===== config.mk =====
export PLATFORM = ihp-sg13g2
export DESIGN_NAME = notch_coeff_loader
export DESIGN_NICKNAME = d
export VERILOG_FILES = /design/src/rtl/notch_pkg.sv /design/src/rtl/coeff_bank.sv /design/src/rtl/notch_coeff_loader.sv
export SDC_FILE = /design/constraint.sdc
export NUM_CORES = 1
export LEC_CHECK = 0
export BUFFER_PORTS_ARGS = -buffer_cell sg13g2_buf_4
export CAP_MARGIN = 5
export CORE_UTILIZATION = 50
export CTS_CLUSTER_DIAMETER = 200
export DETAILED_ROUTE_END_ITERATION = 12
export PLACE_DENSITY = 0.76
export SYNTH_ARGS = -nofsm -noshare
export SYNTH_HDL_FRONTEND = slang
export SYNTH_HIERARCHICAL = 1
export SYNTH_SLANG_ARGS = --single-unit

===== constraint.sdc =====
create_clock -name clk -period 1.7 [get_ports clk]
set_clock_uncertainty 0.05 [all_clocks]
set_input_delay 0.085 -clock clk [delete_from_list [all_inputs] [get_ports clk]]
set_output_delay 0.085 -clock clk [all_outputs]
set_load 0.05 [all_outputs]

===== src/rtl/notch_pkg.sv =====
// Shared constants, state encoding and reset defaults for the notch coefficient loader.
package notch_pkg;
    localparam int COEFF_W   = 16;
    localparam int NUM_COEFF = 5;
    localparam int ADDR_W    = 3;

    localparam int ADDR_A1 = 0;
    localparam int ADDR_A2 = 1;
    localparam int ADDR_B0 = 2;
    localparam int ADDR_B1 = 3;
    localparam int ADDR_B2 = 4;

    localparam logic [COEFF_W-1:0] B0_RESET    = 16'h4000;
    localparam logic [COEFF_W-1:0] OTHER_RESET = 16'h0000;

    typedef enum logic [1:0] {
        IDLE    = 2'd0,
        DIRTY   = 2'd1,
        PENDING = 2'd2
    } state_t;

    typedef logic [NUM_COEFF-1:0][COEFF_W-1:0] coeff_set_t;

    // Pass-through filter: B0 = 1.0 in Q2.14, every other tap zero.
    function automatic logic [COEFF_W-1:0] coeff_reset(input int idx);
        return (idx == ADDR_B0) ? B0_RESET : OTHER_RESET;
    endfunction
endpackage


===== src/rtl/coeff_bank.sv =====
// Coefficient register array with per-entry write and a single-edge bulk load.
module coeff_bank
    import notch_pkg::*;
(
    input  logic                 clk,
    input  logic                 rst_n,
    input  logic [NUM_COEFF-1:0] i_we,
    input  logic [COEFF_W-1:0]   i_wdata,
    input  logic                 i_load,
    input  coeff_set_t           i_load_data,
    output coeff_set_t           o_q
);
    coeff_set_t r_q;

    always_ff @(posedge clk) begin
        if (!rst_n) begin
            for (int i = 0; i < NUM_COEFF; i++) r_q[i] <= coeff_reset(i);
        end else if (i_load) begin
            r_q <= i_load_data;
        end else begin
            for (int i = 0; i < NUM_COEFF; i++)
                if (i_we[i]) r_q[i] <= i_wdata;
        end
    end

    assign o_q = r_q;
endmodule


===== src/rtl/notch_coeff_loader.sv =====
// Shadow/active coefficient banks; a commit is applied atomically on the next sample tick.
module notch_coeff_loader
    import notch_pkg::*;
(
    input  logic               clk,
    input  logic               rst_n,
    input  logic               wr_valid,
    output logic               wr_ready,
    input  logic [ADDR_W-1:0]  wr_addr,
    input  logic [COEFF_W-1:0] wr_data,
    input  logic               commit,
    input  logic               sample_tick,
    output logic [COEFF_W-1:0] A1,
    output logic [COEFF_W-1:0] A2,
    output logic [COEFF_W-1:0] B0,
    output logic [COEFF_W-1:0] B1,
    output logic [COEFF_W-1:0] B2,
    output logic               pending,
    output logic               coeff_applied,
    output logic               addr_err
);
    state_t               r_state;
    state_t               w_next_state;
    logic                 w_wr_ready;
    logic                 w_pending;
    logic                 w_apply;
    logic                 w_wr_fire;
    logic                 w_bad_addr;
    logic [NUM_COEFF-1:0] w_we;
    logic                 r_applied;
    logic                 r_addr_err;
    coeff_set_t           w_shadow;
    coeff_set_t           w_active;

    always_ff @(posedge clk) begin
        if (!rst_n) r_state <= IDLE;
        else        r_state <= w_next_state;
    end

    always_comb begin
        w_next_state = r_state;
        case (r_state)
            IDLE: begin
                if (commit)         w_next_state = PENDING;
                else if (w_wr_fire) w_next_state = DIRTY;
            end
            DIRTY:   if (commit)      w_next_state = PENDING;
            PENDING: if (sample_tick) w_next_state = IDLE;
            default: w_next_state = IDLE;
        endcase
    end

    // A tick in the commit cycle sees IDLE/DIRTY, so only later ticks apply.
    always_comb begin
        w_wr_ready = (r_state != PENDING);
        w_pending  = (r_state == PENDING);
        w_apply    = (r_state == PENDING) && sample_tick;
    end

    assign w_wr_fire  = wr_valid && w_wr_ready;
    assign w_bad_addr = (wr_addr >= ADDR_W'(NUM_COEFF));

    always_comb begin
        w_we = '0;
        for (int i = 0; i < NUM_COEFF; i++)
            if (w_wr_fire && (wr_addr == ADDR_W'(i))) w_we[i] = 1'b1;
    end

    always_ff @(posedge clk) begin
        if (!rst_n) begin
            r_applied  <= 1'b0;
            r_addr_err <= 1'b0;
        end else begin
            r_applied <= w_apply;
            if (w_apply)                      r_addr_err <= 1'b0;
            else if (w_wr_fire && w_bad_addr) r_addr_err <= 1'b1;
        end
    end

    coeff_bank u_shadow (
        .clk         (clk),
        .rst_n       (rst_n),
        .i_we        (w_we),
        .i_wdata     (wr_data),
        .i_load      (1'b0),
        .i_load_data ('0),
        .o_q         (w_shadow)
    );

    coeff_bank u_active (
        .clk         (clk),
        .rst_n       (rst_n),
        .i_we        ('0),
        .i_wdata     ('0),
        .i_load      (w_apply),
        .i_load_data (w_shadow),
        .o_q         (w_active)
    );

    assign wr_ready      = w_wr_ready;
    assign pending       = w_pending;
    assign coeff_applied = r_applied;
    assign addr_err      = r_addr_err;
    assign A1            = w_active[ADDR_A1];
    assign A2            = w_active[ADDR_A2];
    assign B0            = w_active[ADDR_B0];
    assign B1            = w_active[ADDR_B1];
    assign B2            = w_active[ADDR_B2];
endmodule


==> results of run 1 <==
==> state kept, by name, indices dropped and copies added (netlist names) <==
signal / cells
u_shadow/o_q: 80
addr_err: 1
r_state: 2
u_active/o_q: 80
coeff_applied: 1
==> layout make-up <==
cell class                      count  area, sq um
Sequential cell                   164         8030
Fill cell                        1541         9880
Clock buffer                       49         1500
Timing Repair Buffer              213         2550
Clock inverter                      4         21.8
Inverter                            6         49.0
Tie cell                          332         2410
Multi-Input combinational cell    660         6010
==> metal layers <==
layer	global-route usage, %	part of all wire [%]
Metal2	23.6	55
Metal3	14.0	42
Metal4	0.0697	2.9
Metal5	0	0.090
==> cell families (layout without fill, tap and decap cells) <==
logic type	Yosys count	count (layout)	synth area share, %
AND/OR/NAND/NOR	180	180	10.5
AO/OA/AOI/OAI	478	478	28.1
flip-flops	164	164	51.9
buffers and inverters	98	272	9.04
multiplexers	2	2	0.235
other	4	332	0.188
==> where the power goes <==
group / internal, uW / switching, uW
sequential: 5540 / 92.4
combinational: 426 / 698
clock: 2800 / 1280
==> repair_timing <==
| action | CTS | global route |
|---|---|---|
| hold buffers | 21 | 0 |
| resized for setup | 0 | 0 |
| hold endpoints to repair | 85 | 0 |
==> metrics by stage <==
| step | instance area (sq um) | hold slack [ns] | cells |
|---|---|---|---|
| 6_report | 20600 | 0.0260 | 1428 |
| 5_1_grt | 20600 | 0.0250 | 1428 |
| 4_1_cts | 20600 | 0.0103 | 1428 |
| 3_5_place_dp | 18700 | 0.187 | 1354 |
| 3_3_place_gp | 18700 | 0.184 | 1354 |
| 2_1_floorplan | 17900 | 0.0964 | 1254 |
==> layout by cell type, fill, tap and decap left out, drive strengths merged, types with 2 or more instances in the layout <==
| master | n |
|---|---|
| a21oi | 316 |
| buf | 241 |
| tielo | 168 |
| dfrbpq | 164 |
| tiehi | 164 |
| o21ai | 161 |
| nor2b | 159 |
| dlygate4sd3 | 21 |
| inv | 10 |
| nor2 | 4 |
| nand2 | 4 |
| nand2b | 4 |
| and2 | 3 |
| nor3 | 2 |
| mux2 | 2 |
==> worst paths after layout <==
check	cells past startpoint	startpoint	slack, ns	end
max	7	r_state[0]	0.31	u_shadow/o_q[26]
min	4	wr_addr[0]	0.03	u_shadow/o_q[44]
min reg2reg	2	u_shadow/o_q[64]	0.27	u_active/o_q[64]
max reg2reg	7	r_state[0]	0.31	u_shadow/o_q[26]
==> synthesized netlist by cell type <==
library cell / count
sg13g2_nor2b_1: 159
sg13g2_nor3_1: 2
sg13g2_nand3_1: 1
sg13g2_tiehi: 3
sg13g2_o21ai_1: 161
sg13g2_nand2b_1: 3
sg13g2_buf_4: 20
sg13g2_inv_4: 3
sg13g2_mux2_1: 2
sg13g2_and2_1: 2
sg13g2_tielo: 1
sg13g2_or2_1: 1
sg13g2_nor4_1: 1
sg13g2_nand2_1: 4
sg13g2_a221oi_1: 1
sg13g2_a21oi_1: 316
sg13g2_nand2b_2: 1
sg13g2_nor2_1: 4
sg13g2_dfrbpq_1: 164
sg13g2_inv_1: 3
sg13g2_and2_2: 1
sg13g2_buf_2: 44
sg13g2_buf_8: 28
sg13g2_nand4_1: 1
==> worst min-delay path: cells and delay by family <==
kind | cells | cell delay [ns]
and+or+nand+nor | 1 | 0.10
buffers and inverters | 1 | 0.07
AOI/OAI and AO/OA | 2 | 0.16
==> impl_summary.log, run 1 <==
[metrics] status: finished, violations left
[metrics] failing checks: fanout limit
[metrics] power per cell area: 526 nW/um^2
[metrics] initial antenna violation count: 0
[metrics] total count of max-transition violations in the final report: 0
[metrics] clock tree from TritonCTS: done
[metrics] Relative slew margins: 81.5%
[metrics] Data required, critical path: 1.90 ns
[metrics] static leakage power: 0.745 uW
[metrics] critical path's most frequent cell: sg13g2_a21oi_1
[metrics] starting utilization of the core area: 50.8%
[metrics] GP Congestion: 0.495
[metrics] number of standard-cell rows in the floorplan: 46
[metrics] Metal3 WL post-DR: 12,800 um
[metrics] type of origin of the critical path: register
[metrics] pin slew with the least headroom to its limit: 0.465 ns
[metrics] total DRC errors in the routed layout: 0
[metrics] global-route wire length before repair: 47,400 um
[metrics] worst-case vdd ir drop: 17.0 mV
[metrics] average footprint of a synthesized cell: 16.7 sq um
[metrics] GR Overflow Total: 0
[metrics] area fraction of the dominant cell type after synthesis: 51.9%
[metrics] Clk pin slew, worst setup/hold paths: 0.03 ns
[metrics] First DRT Iteration DRCs: 297
[metrics] total number of vias: 7,321
[metrics] antenna-violating nets left: 0
[metrics] Layout Utilization: 67.6%
[metrics] Worst path max stage delay: 0.38 ns
[metrics] antenna diode instance count: 0
[metrics] Post-DP HPWL: 21,500 um
[metrics] Die Footprint: 44,500 sq um
[metrics] register bit count reported by yosys: 164
[metrics] sequential element share of the synthesized area: 51.9%
[metrics] setup total negative slack: 0 ns
[metrics] post-CTS setup buffer count: 0
[metrics] highest achievable clock rate: 0.720 GHz
[metrics] maximum level of the CTS H-tree: 5
[metrics] Worst-Skew Late Latency: 0.37 ns
[metrics] Overall Global Routing Usage: 9.16%
[metrics] clock buffers created by TritonCTS: 49
[metrics] number of I/O port buffers: 107
[metrics] number of distinct standard cells referenced by the synthesized netlist: 24
[metrics] layout net count: 1,450
[metrics] Post-Syn Area: 15,500 sq um
[metrics] max_cap viols: 0
[metrics] Clock Tree Root: sg13g2_buf_8
[metrics] fraction of the cycle the final worst path needs: 81.7%
[metrics] path type of the worst setup path: register to register
[metrics] Hold/Removal Path Class: input pin to register
[metrics] unrepaired setup endpoints after global routing: no
[metrics] number of sinks driven by the clock tree: 164
[metrics] endpoint kind of the worst setup timing path: register
[metrics] arrival time reported for the critical path endpoint: 1.59 ns
[metrics] pin count of the biggest net entering global routing: 159
[metrics] Mapped Cells: 926
[metrics] Die Span Y: 211 um
[metrics] Metal4 layer wire length in the routed design: 870 um
[metrics] maximum fanout along the worst path: 7
[metrics] endpoints failing hold: 0
[metrics] largest area contributor in the synthesized netlist: sg13g2_dfrbpq_1
[metrics] Area Growth Syn to Fin: 33.0%
[metrics] Buf+Inv Stages, Crit Path: 1
[metrics] critical path's slowest cell: sg13g2_nor3_1
[metrics] number of max-fanout violations in the final report: 1
[metrics] Via-to-Cell Ratio: 5.13
[metrics] ranking of synthesized cells by area: sg13g2_dfrbpq_1 52%, sg13g2_a21oi_1 19%, sg13g2_o21ai_1 9.4%
[metrics] cells along the critical path: nand2b_2 > nand2_1 > nor3_1 > buf_1 > nor2b_1 > a21oi_1 > a21oi_1
[metrics] first-pass detailed-route iteration total: 4
[metrics] tap cell instance count: 0
[metrics] maximum buffer depth of the clock tree: 3
[metrics] minimum setup slack in the final design: 0.311 ns
[metrics] vias in the first global route: 7,253
[metrics] final wirelength: 30,100 um
[metrics] post-detailed-route wirelength per cell: 21.1 um
[metrics] setup slack at placement: 0.354 ns
[metrics] Setup Viol. Count Final: 0
[metrics] minimum period implied by the final worst setup slack: 1.39 ns
[metrics] final total power: 10,800 uW
[metrics] dominant delay contributor by cell family on the critical path: simple AND/OR/NAND/NOR gates
[metrics] fraction of layout instances using a drive strength above 1: 11.8%
[metrics] post-route Metal2 wirelength: 16,500 um
[metrics] IO Count: 108
[metrics] area of the core region: 30,500 sq um
[metrics] Synth warnings: 5
[metrics] overall die width: 211 um
Power figures use the tool's default switching activity.
==> inputs of run 2 (changes only) <==
==> constraint.sdc (replaced) <==
create_clock -name clk -period 1.4 [get_ports clk]
set_clock_uncertainty 0.05 [all_clocks]
set_input_delay 0.07 -clock clk [delete_from_list [all_inputs] [get_ports clk]]
set_output_delay 0.07 -clock clk [all_outputs]
set_load 0.05 [all_outputs]
==> run 2 against run 1 <==
  * The flow still finishes with violations (fanout limit)
  * Combinational power grew 23%
  * Core utilization grew 0.33 points
  * Cell area grew 0.49%
  * Critical path type is now input pin to register
  * Critical endpoint is now r_state[0]
  * Largest power group unchanged
==> impl_summary.log, run 2 (synthesis results as in run 1) <==
[metrics] Setup Viol. Count Final: 0 (unchanged)
[metrics] arrival time reported for the critical path endpoint: 1.46 ns (was 1.59 ns)
[metrics] global-route wire length before repair: 47,800 um (was 47,400 um)
[metrics] Overall Global Routing Usage: 9.28% (was 9.16%)
[metrics] max_cap viols: 0 (unchanged)
[metrics] fraction of layout instances using a drive strength above 1: 12.0% (was 11.8%)
[metrics] layout net count: 1,459 (was 1,450)
[metrics] endpoints failing hold: 0 (unchanged)
[metrics] Relative slew margins: 88.8% (was 81.5%)
[metrics] worst-case vdd ir drop: 4.72 mV (was 17.0 mV)
[metrics] share of total power in sequential cells: 52.1% (was 52.0%)
[metrics] power per cell area: 635 nW/um^2 (was 526 nW/um^2)
[metrics] pin count of the biggest net entering global routing: 159 (unchanged)
[metrics] status: finished, violations left (unchanged)
[metrics] setup total negative slack: 0 ns (unchanged)
[metrics] area of the core region: 30,500 sq um (unchanged)
[metrics] Die Footprint: 44,500 sq um (unchanged)
[metrics] Via-to-Cell Ratio: 5.15 (was 5.13)
[metrics] overall die width: 211 um (unchanged)
[metrics] GP Congestion: 0.497 (was 0.495)
[metrics] type of origin of the critical path: input pin (was register)
[metrics] Net Sw Power: 2490 uW (was 2070 uW)
[metrics] clock tree from TritonCTS: done (unchanged)
[metrics] maximum buffer depth of the clock tree: 3 (unchanged)
[metrics] Cell Int Power: 10,600 uW (was 8760 uW)
[metrics] vias in the first global route: 7,327 (was 7,253)
[metrics] total number of vias: 7,403 (was 7,321)
[metrics] Area Growth Syn to Fin: 33.7% (was 33.0%)
[metrics] minimum setup slack in the final design: 0.143 ns (was 0.311 ns)
[metrics] number of standard-cell rows in the floorplan: 46 (unchanged)
[metrics] portion of total power attributed to combinational logic: 10.5% (was 10.4%)
[metrics] total count of max-transition violations in the final report: 0 (unchanged)
[metrics] initial antenna violation count: 0 (unchanged)
[metrics] Data required, critical path: 1.60 ns (was 1.90 ns)
[metrics] Die Span Y: 211 um (unchanged)
[metrics] tap cell instance count: 0 (unchanged)
[metrics] First DRT Iteration DRCs: 341 (was 297)
[metrics] area after detailed placement: 18,800 sq um (was 18,700 sq um)
[metrics] number of max-fanout violations in the final report: 1 (unchanged)
[metrics] minimum period implied by the final worst setup slack: 1.26 ns
[metrics] Clk pin slew, worst setup/hold paths: 0.03 ns (about the same)
[metrics] pin slew with the least headroom to its limit: 0.282 ns (was 0.465 ns)
[metrics] endpoint kind of the worst setup timing path: register (unchanged)
[metrics] post-detailed-route wirelength per cell: 21.3 um (was 21.1 um)
[metrics] failing checks: fanout limit (unchanged)
[metrics] number of sinks driven by the clock tree: 164 (unchanged)
[metrics] first-pass detailed-route iteration total: 4 (unchanged)
[metrics] antenna-violating nets left: 0 (unchanged)
[metrics] maximum fanout along the worst path: 8 (was 7)
[metrics] most frequent standard cell in the layout excluding fill and tap cells: sg13g2_a21oi_1 (unchanged)
[metrics] setup slack at placement: 0.149 ns (was 0.354 ns)
[metrics] Clock Tree Root: sg13g2_buf_8 (unchanged)
[metrics] number of I/O port buffers: 107 (unchanged)
[metrics] final wirelength: 30,600 um (was 30,100 um)
[metrics] IO Count: 108 (unchanged)
[metrics] starting utilization of the core area: 50.8% (unchanged)
[metrics] Post-DP HPWL: 21,800 um (was 21,500 um)
[metrics] post-route design area: 20,700 sq um (was 20,600 sq um)
[metrics] Fillers: 1,509 (was 1,541)
[metrics] static leakage power: 0.744 uW (was 0.745 uW)
[metrics] Worst-Skew Late Latency: 0.37 ns (about the same)
[metrics] total DRC errors in the routed layout: 0 (unchanged)
[metrics] switching power share of the total: 19.0% (was 19.1%)
[metrics] Clock Power Share: 37.4% (was 37.6%)
[metrics] antenna diode instance count: 0 (unchanged)
[metrics] unrepaired setup endpoints after global routing: no (unchanged)
[metrics] commonest cells after routing, fill and taps aside: 316 x sg13g2_a21oi_1, 168 x sg13g2_tielo, 164 x sg13g2_dfrbpq_1, 164 x sg13g2_tiehi, 161 x sg13g2_o21ai_1 (unchanged)
[metrics] Hold/Removal Path Class: input pin to register (unchanged)
[metrics] fraction of the cycle the final worst path needs: 89.8%
[metrics] GR Overflow Total: 0 (unchanged)
[metrics] maximum level of the CTS H-tree: 5 (unchanged)
[metrics] highest achievable clock rate: 0.795 GHz
[metrics] sequential cell area in the final layout: 8030 sq um (unchanged)
[metrics] path type of the worst setup path: input pin to register (was register to register)
[metrics] area used by multi-input combinational logic: 6010 sq um (unchanged)
[metrics] clock buffers created by TritonCTS: 49 (unchanged)
run 2: cell types whose count changed in the layout (fill, tap and decap cells not counted):
cell,delta
sg13g2_buf_1,+6
sg13g2_buf_4,+3
sg13g2_buf_2,-1
sg13g2_buf_8,+1
run 2: layout make-up:
| cell class | instances | share of cell area [%] |
|---|---|---|
| Sequential cell | 164 | 38.8 |
| Tie cell | 332 | 11.7 |
| Clock inverter | 4 | 0.105 |
| Multi-Input combinational cell | 660 | 29.0 |
| Clock buffer | 49 | 7.27 |
| Inverter | 6 | 0.237 |
| Timing Repair Buffer | 222 | 12.8 |
run 2: metal layers:
| metal | routed length (um) | share of wire, % | track usage (%) |
|---|---|---|---|
| Metal2 | 17200 | 56 | 24.3 |
| Metal3 | 12500 | 41 | 13.8 |
| Metal4 | 985 | 3.2 | 0.259 |
| Metal5 | 21 | 0.069 | 0 |
run 2: power groups by stage:
stage	Clock, uW	Combinational (uW)	Sequential [uW]
finish	4920	1380	6840
floorplan	0	706	7120
CTS	4980	1350	6840
detailed placement	0	1310	6890
global placement	0	1280	6880
global route	5210	1510	6860
run 2: repair_timing:
item / in CTS / in global routing
hold buffers: 21 / 0
resized for setup: 0 / 0
setup buffers: 0 / 0
hold endpoints to repair: 88 / 0
run 2: worst paths after layout:
path                                        from          endpoint  slack (ns)  cells after the start
worst min register to register  u_shadow/o_q[75]  u_active/o_q[75]        0.27                      2
worst max-delay path                       rst_n        r_state[0]        0.14                      7
worst max register to register        r_state[0]   u_shadow/o_q[6]        0.14                      7
worst min-delay path                  wr_addr[0]  u_shadow/o_q[46]        0.07                      5
run 2: critical path: stages:
cell and delay, ns:
sg13g2_dlygate4sd3_1 0.35, sg13g2_buf_4 0.13, sg13g2_buf_1 0.17, sg13g2_buf_1 0.15, sg13g2_inv_1 0.06, sg13g2_nor4_1 0.13
sg13g2_dlygate4sd3_1 0.40
run 2: through the flow:
| step | std cells | total power (uW) | utilization [%] | hold slack [ns] |
|---|---|---|---|---|
| detailed placement | 1363 | 8190 | 61.8 | 0.171 |
| floorplan | 1254 | 7830 | - | 0.0814 |
| finish | 1437 | 13100 | 67.9 | 0.0668 |
| global route | 1437 | 13600 | 67.9 | 0.0621 |
| global placement | 1363 | 8170 | 61.8 | 0.170 |
| CTS | 1437 | 13200 | 67.9 | 0.0506 |
==> inputs of run 3 (changes only) <==
--- a/config.mk
+++ b/config.mk
@@ -7,10 +7,13 @@
 export LEC_CHECK = 0
 export BUFFER_PORTS_ARGS = -buffer_cell sg13g2_buf_4
 export CAP_MARGIN = 5
-export CORE_UTILIZATION = 50
+export CELL_PAD_IN_SITES_DETAIL_PLACEMENT = 1
+export CELL_PAD_IN_SITES_GLOBAL_PLACEMENT = 2
+export CORE_UTILIZATION = 39
 export CTS_CLUSTER_DIAMETER = 200
 export DETAILED_ROUTE_END_ITERATION = 12
-export PLACE_DENSITY = 0.76
+export PLACE_DENSITY = 0.85
+export SLEW_MARGIN = 20
 export SYNTH_ARGS = -nofsm -noshare
 export SYNTH_HDL_FRONTEND = slang
 export SYNTH_HIERARCHICAL = 1
==> run 3 against run 2 <==
  * The flow still finishes with violations (fanout limit)
  * Sequential power hardly changed
  * Worst setup slack better by 0.0038 ns
  * Count of clock-buffer cells in the layout stayed put
  * Highest routed layer is now Metal4
==> impl_summary.log, run 3 (synthesis results as in run 1) <==
[metrics] endpoints failing hold: 0 (unchanged)
[metrics] portion of total power attributed to combinational logic: 10.5% (about the same)
[metrics] global-route wire length before repair: 52,300 um (was 47,800 um)
[metrics] vias in the first global route: 7,604 (was 7,327)
[metrics] Data required, critical path: 1.60 ns (about the same)
[metrics] endpoint kind of the worst setup timing path: register (unchanged)
[metrics] clock tree from TritonCTS: done (unchanged)
[metrics] worst reg-to-reg path cell count: 9 (was 7)
[metrics] number of standard-cell rows in the floorplan: 52 (was 46)
[metrics] post-route Metal2 wirelength: 20,000 um (was 17,200 um)
[metrics] maximum level of the CTS H-tree: 5 (unchanged)
[metrics] layout net count: 1,465 (was 1,459)
[metrics] switching power share of the total: 19.5% (was 19.0%)
[metrics] area of the core region: 39,100 sq um (was 30,500 sq um)
[metrics] antenna diode instance count: 0 (unchanged)
[metrics] share of total power in sequential cells: 51.7% (was 52.1%)
[metrics] fraction of layout instances using a drive strength above 1: 12.1% (was 12.0%)
[metrics] worst-case vdd ir drop: 8.73 mV (was 4.72 mV)
[metrics] number of I/O port buffers: 107 (unchanged)
[metrics] cell depth of the worst hold path: 5 (unchanged)
[metrics] Post-DP HPWL: 24,600 um (was 21,800 um)
[metrics] final total power: 13,200 uW (was 13,100 uW)
[metrics] total number of vias: 7,267 (was 7,403)
[metrics] first-pass detailed-route iteration total: 4 (unchanged)
[metrics] Hold/Removal Path Class: input pin to register (unchanged)
[metrics] final wirelength: 33,700 um (was 30,600 um)
[metrics] status: finished, violations left (unchanged)
[metrics] Net Sw Power: 2570 uW (was 2490 uW)
[metrics] overall die width: 234 um (was 211 um)
[metrics] highest achievable clock rate: 0.798 GHz (was 0.795 GHz)
[metrics] Setup Viol. Count Final: 0 (unchanged)
[metrics] post-detailed-route wirelength per cell: 23.3 um (was 21.3 um)
[metrics] Fillers: 2,706 (was 1,509)
[metrics] setup total negative slack: 0 ns (unchanged)
[metrics] arrival time reported for the critical path endpoint: 1.46 ns (about the same)
[metrics] fraction of the cycle the final worst path needs: 89.5% (was 89.8%)
[metrics] minimum setup slack in the final design: 0.147 ns (was 0.143 ns)
[metrics] critical path's slowest cell: sg13g2_dfrbpq_1 (was sg13g2_dlygate4sd3_1)
[metrics] destination of the worst register-to-register timing path: u_shadow/o_q[38] (was u_shadow/o_q[6])
[metrics] number of sinks driven by the clock tree: 164 (unchanged)
[metrics] max_cap viols: 0 (unchanged)
[metrics] CP endpoint: u_shadow/o_q[38] (was r_state[0])
[metrics] antenna-violating nets left: 0 (unchanged)
[metrics] post-CTS setup buffer count: 0 (unchanged)
[metrics] number of max-fanout violations in the final report: 1 (unchanged)
[metrics] power per cell area: 637 nW/um^2 (was 635 nW/um^2)
[metrics] commonest cells after routing, fill and taps aside: 316 x sg13g2_a21oi_1, 168 x sg13g2_tielo, 164 x sg13g2_dfrbpq_1, 164 x sg13g2_tiehi, 161 x sg13g2_o21ai_1 (unchanged)
[metrics] unrepaired setup endpoints after global routing: no (unchanged)
[metrics] Worst path max stage delay: 0.18 ns (was 0.40 ns)
[metrics] reg2reg start: r_state[0] (unchanged)
[metrics] GR Overflow Total: 0 (unchanged)
[metrics] Die Footprint: 54,800 sq um (was 44,500 sq um)
[metrics] pin slew with the least headroom to its limit: 0.295 ns (was 0.282 ns)
[metrics] First DRT Iteration DRCs: 302 (was 341)
[metrics] clock buffers created by TritonCTS: 49 (unchanged)
[metrics] most frequent standard cell in the layout excluding fill and tap cells: sg13g2_a21oi_1 (unchanged)
[metrics] setup slack at placement: 0.154 ns (was 0.149 ns)
[metrics] maximum buffer depth of the clock tree: 3 (unchanged)
[metrics] Overall Global Routing Usage: 8.24% (was 9.28%)
[metrics] total DRC errors in the routed layout: 0 (unchanged)
[metrics] static leakage power: 1.13 uW (was 0.744 uW)
[metrics] cells along the critical path: nand2b_2 > nand3_1 > nor2_1 > buf_8 > buf_2 > buf_1 > nor2b_1 > a21oi_1 > a21oi_1 (was dlygate4sd3_1 > buf_4 > buf_1 > buf_1 > inv_1 > nor4_1 > dlygate4sd3_1)
[metrics] IO Count: 108 (unchanged)
[metrics] Area Growth Syn to Fin: 34.1% (was 33.7%)
[metrics] initial antenna violation count: 0 (unchanged)
[metrics] failing checks: fanout limit (unchanged)
[metrics] Metal3 WL post-DR: 13,400 um (was 12,500 um)
[metrics] GP Congestion: 0.493 (was 0.497)
[metrics] maximum fanout along the worst path: 8 (unchanged)
[metrics] slack of the worst reg-to-reg path: 0.15 ns (was 0.14 ns)
[metrics] Clk pin slew, worst setup/hold paths: 0.03 ns (about the same)
[metrics] Cell Int Power: 10,600 uW (about the same)
[metrics] highest routing layer actually used: Metal4 (was Metal5)
[metrics] type of origin of the critical path: register (was input pin)
[metrics] worst setup path startpoint: r_state[0] (was rst_n)
[metrics] minimum period implied by the final worst setup slack: 1.25 ns (was 1.26 ns)
[metrics] Via-to-Cell Ratio: 5.04 (was 5.15)
[metrics] total count of max-transition violations in the final report: 0 (unchanged)
[metrics] Clock Tree Root: sg13g2_buf_8 (unchanged)
[metrics] critical path's most frequent cell: sg13g2_a21oi_1
[metrics] Clock Power Share: 37.7% (was 37.4%)
[metrics] Die Span Y: 234 um (was 211 um)
[metrics] starting utilization of the core area: 39.6% (was 50.8%)
[metrics] Relative slew margins: 88.2% (was 88.8%)
[metrics] tap cell instance count: 0 (unchanged)
[metrics] path type of the worst setup path: register to register (was input pin to register)
[metrics] Metal4 layer wire length in the routed design: 307 um (was 985 um)
[metrics] Worst-Skew Late Latency: 0.37 ns (about the same)
[metrics] pin count of the biggest net entering global routing: 159 (unchanged)
-- run 3: worst min path at each step --
stage / start / end / slack (ns)
after detailed placement: commit / r_state[0] / 0.18
after floorplan: commit / r_state[0] / 0.08
after global placement: commit / r_state[0] / 0.18
after global routing: wr_addr[0] / u_shadow/o_q[39] / 0.03
after CTS: wr_addr[0] / u_shadow/o_q[39] / 0.02
final: wr_addr[0] / u_shadow/o_q[39] / 0.03
-- run 3: layout make-up --
class | count | area [sq um] | area share [%]
Clock buffer | 49 | 1500 | 7.25
Clock inverter | 4 | 21.8 | 0.105
Inverter | 6 | 49.0 | 0.236
Multi-Input combinational cell | 660 | 6010 | 29.0
Sequential cell | 164 | 8030 | 38.7
Tie cell | 332 | 2410 | 11.6
Timing Repair Buffer | 228 | 2710 | 13.1
-- run 3: power by group through the flow --
stage	registers, uW	logic, uW	clock network, uW
floorplan	7120	706	0
global placement	6890	1310	0
detailed placement	6890	1330	0
CTS	6840	1370	5050
global route	6860	1540	5280
finish	6840	1390	4990
-- run 3: what timing repair did --
| action | in CTS | in global routing |
|---|---|---|
| gates resized for setup | 0 | 0 |
| hold buffers | 21 | 0 |
| endpoints found under the hold margin | 90 | 0 |
-- run 3: metal layers --
metal   global-route usage [%]  vias to the layer above
Metal1                       -                     4068
Metal2                    21.6                     3161
Metal3                    12.2                       38
Metal4                   0.103                        0
Metal5                       0                        -
-- run 3: metrics by stage --
stage | cell area [sq um] | hold slack [ns] | instances | util (%)
2_1_floorplan | 17900 | 0.0814 | 1254 | -
3_3_place_gp | 18900 | 0.180 | 1369 | 48.3
3_5_place_dp | 18900 | 0.184 | 1369 | 48.3
4_1_cts | 20700 | 0.0197 | 1443 | 53.1
5_1_grt | 20700 | 0.0331 | 1443 | 53.1
6_report | 20700 | 0.0334 | 1443 | 53.1
-- run 3: critical path: cells and delay by family, from the launching register on --
family,cells,cell delay [ns]
AOI/OAI and AO/OA,2,0.15
buffers and inverters,3,0.33
DFF,1,0.18
and+or+nand+nor,4,0.43
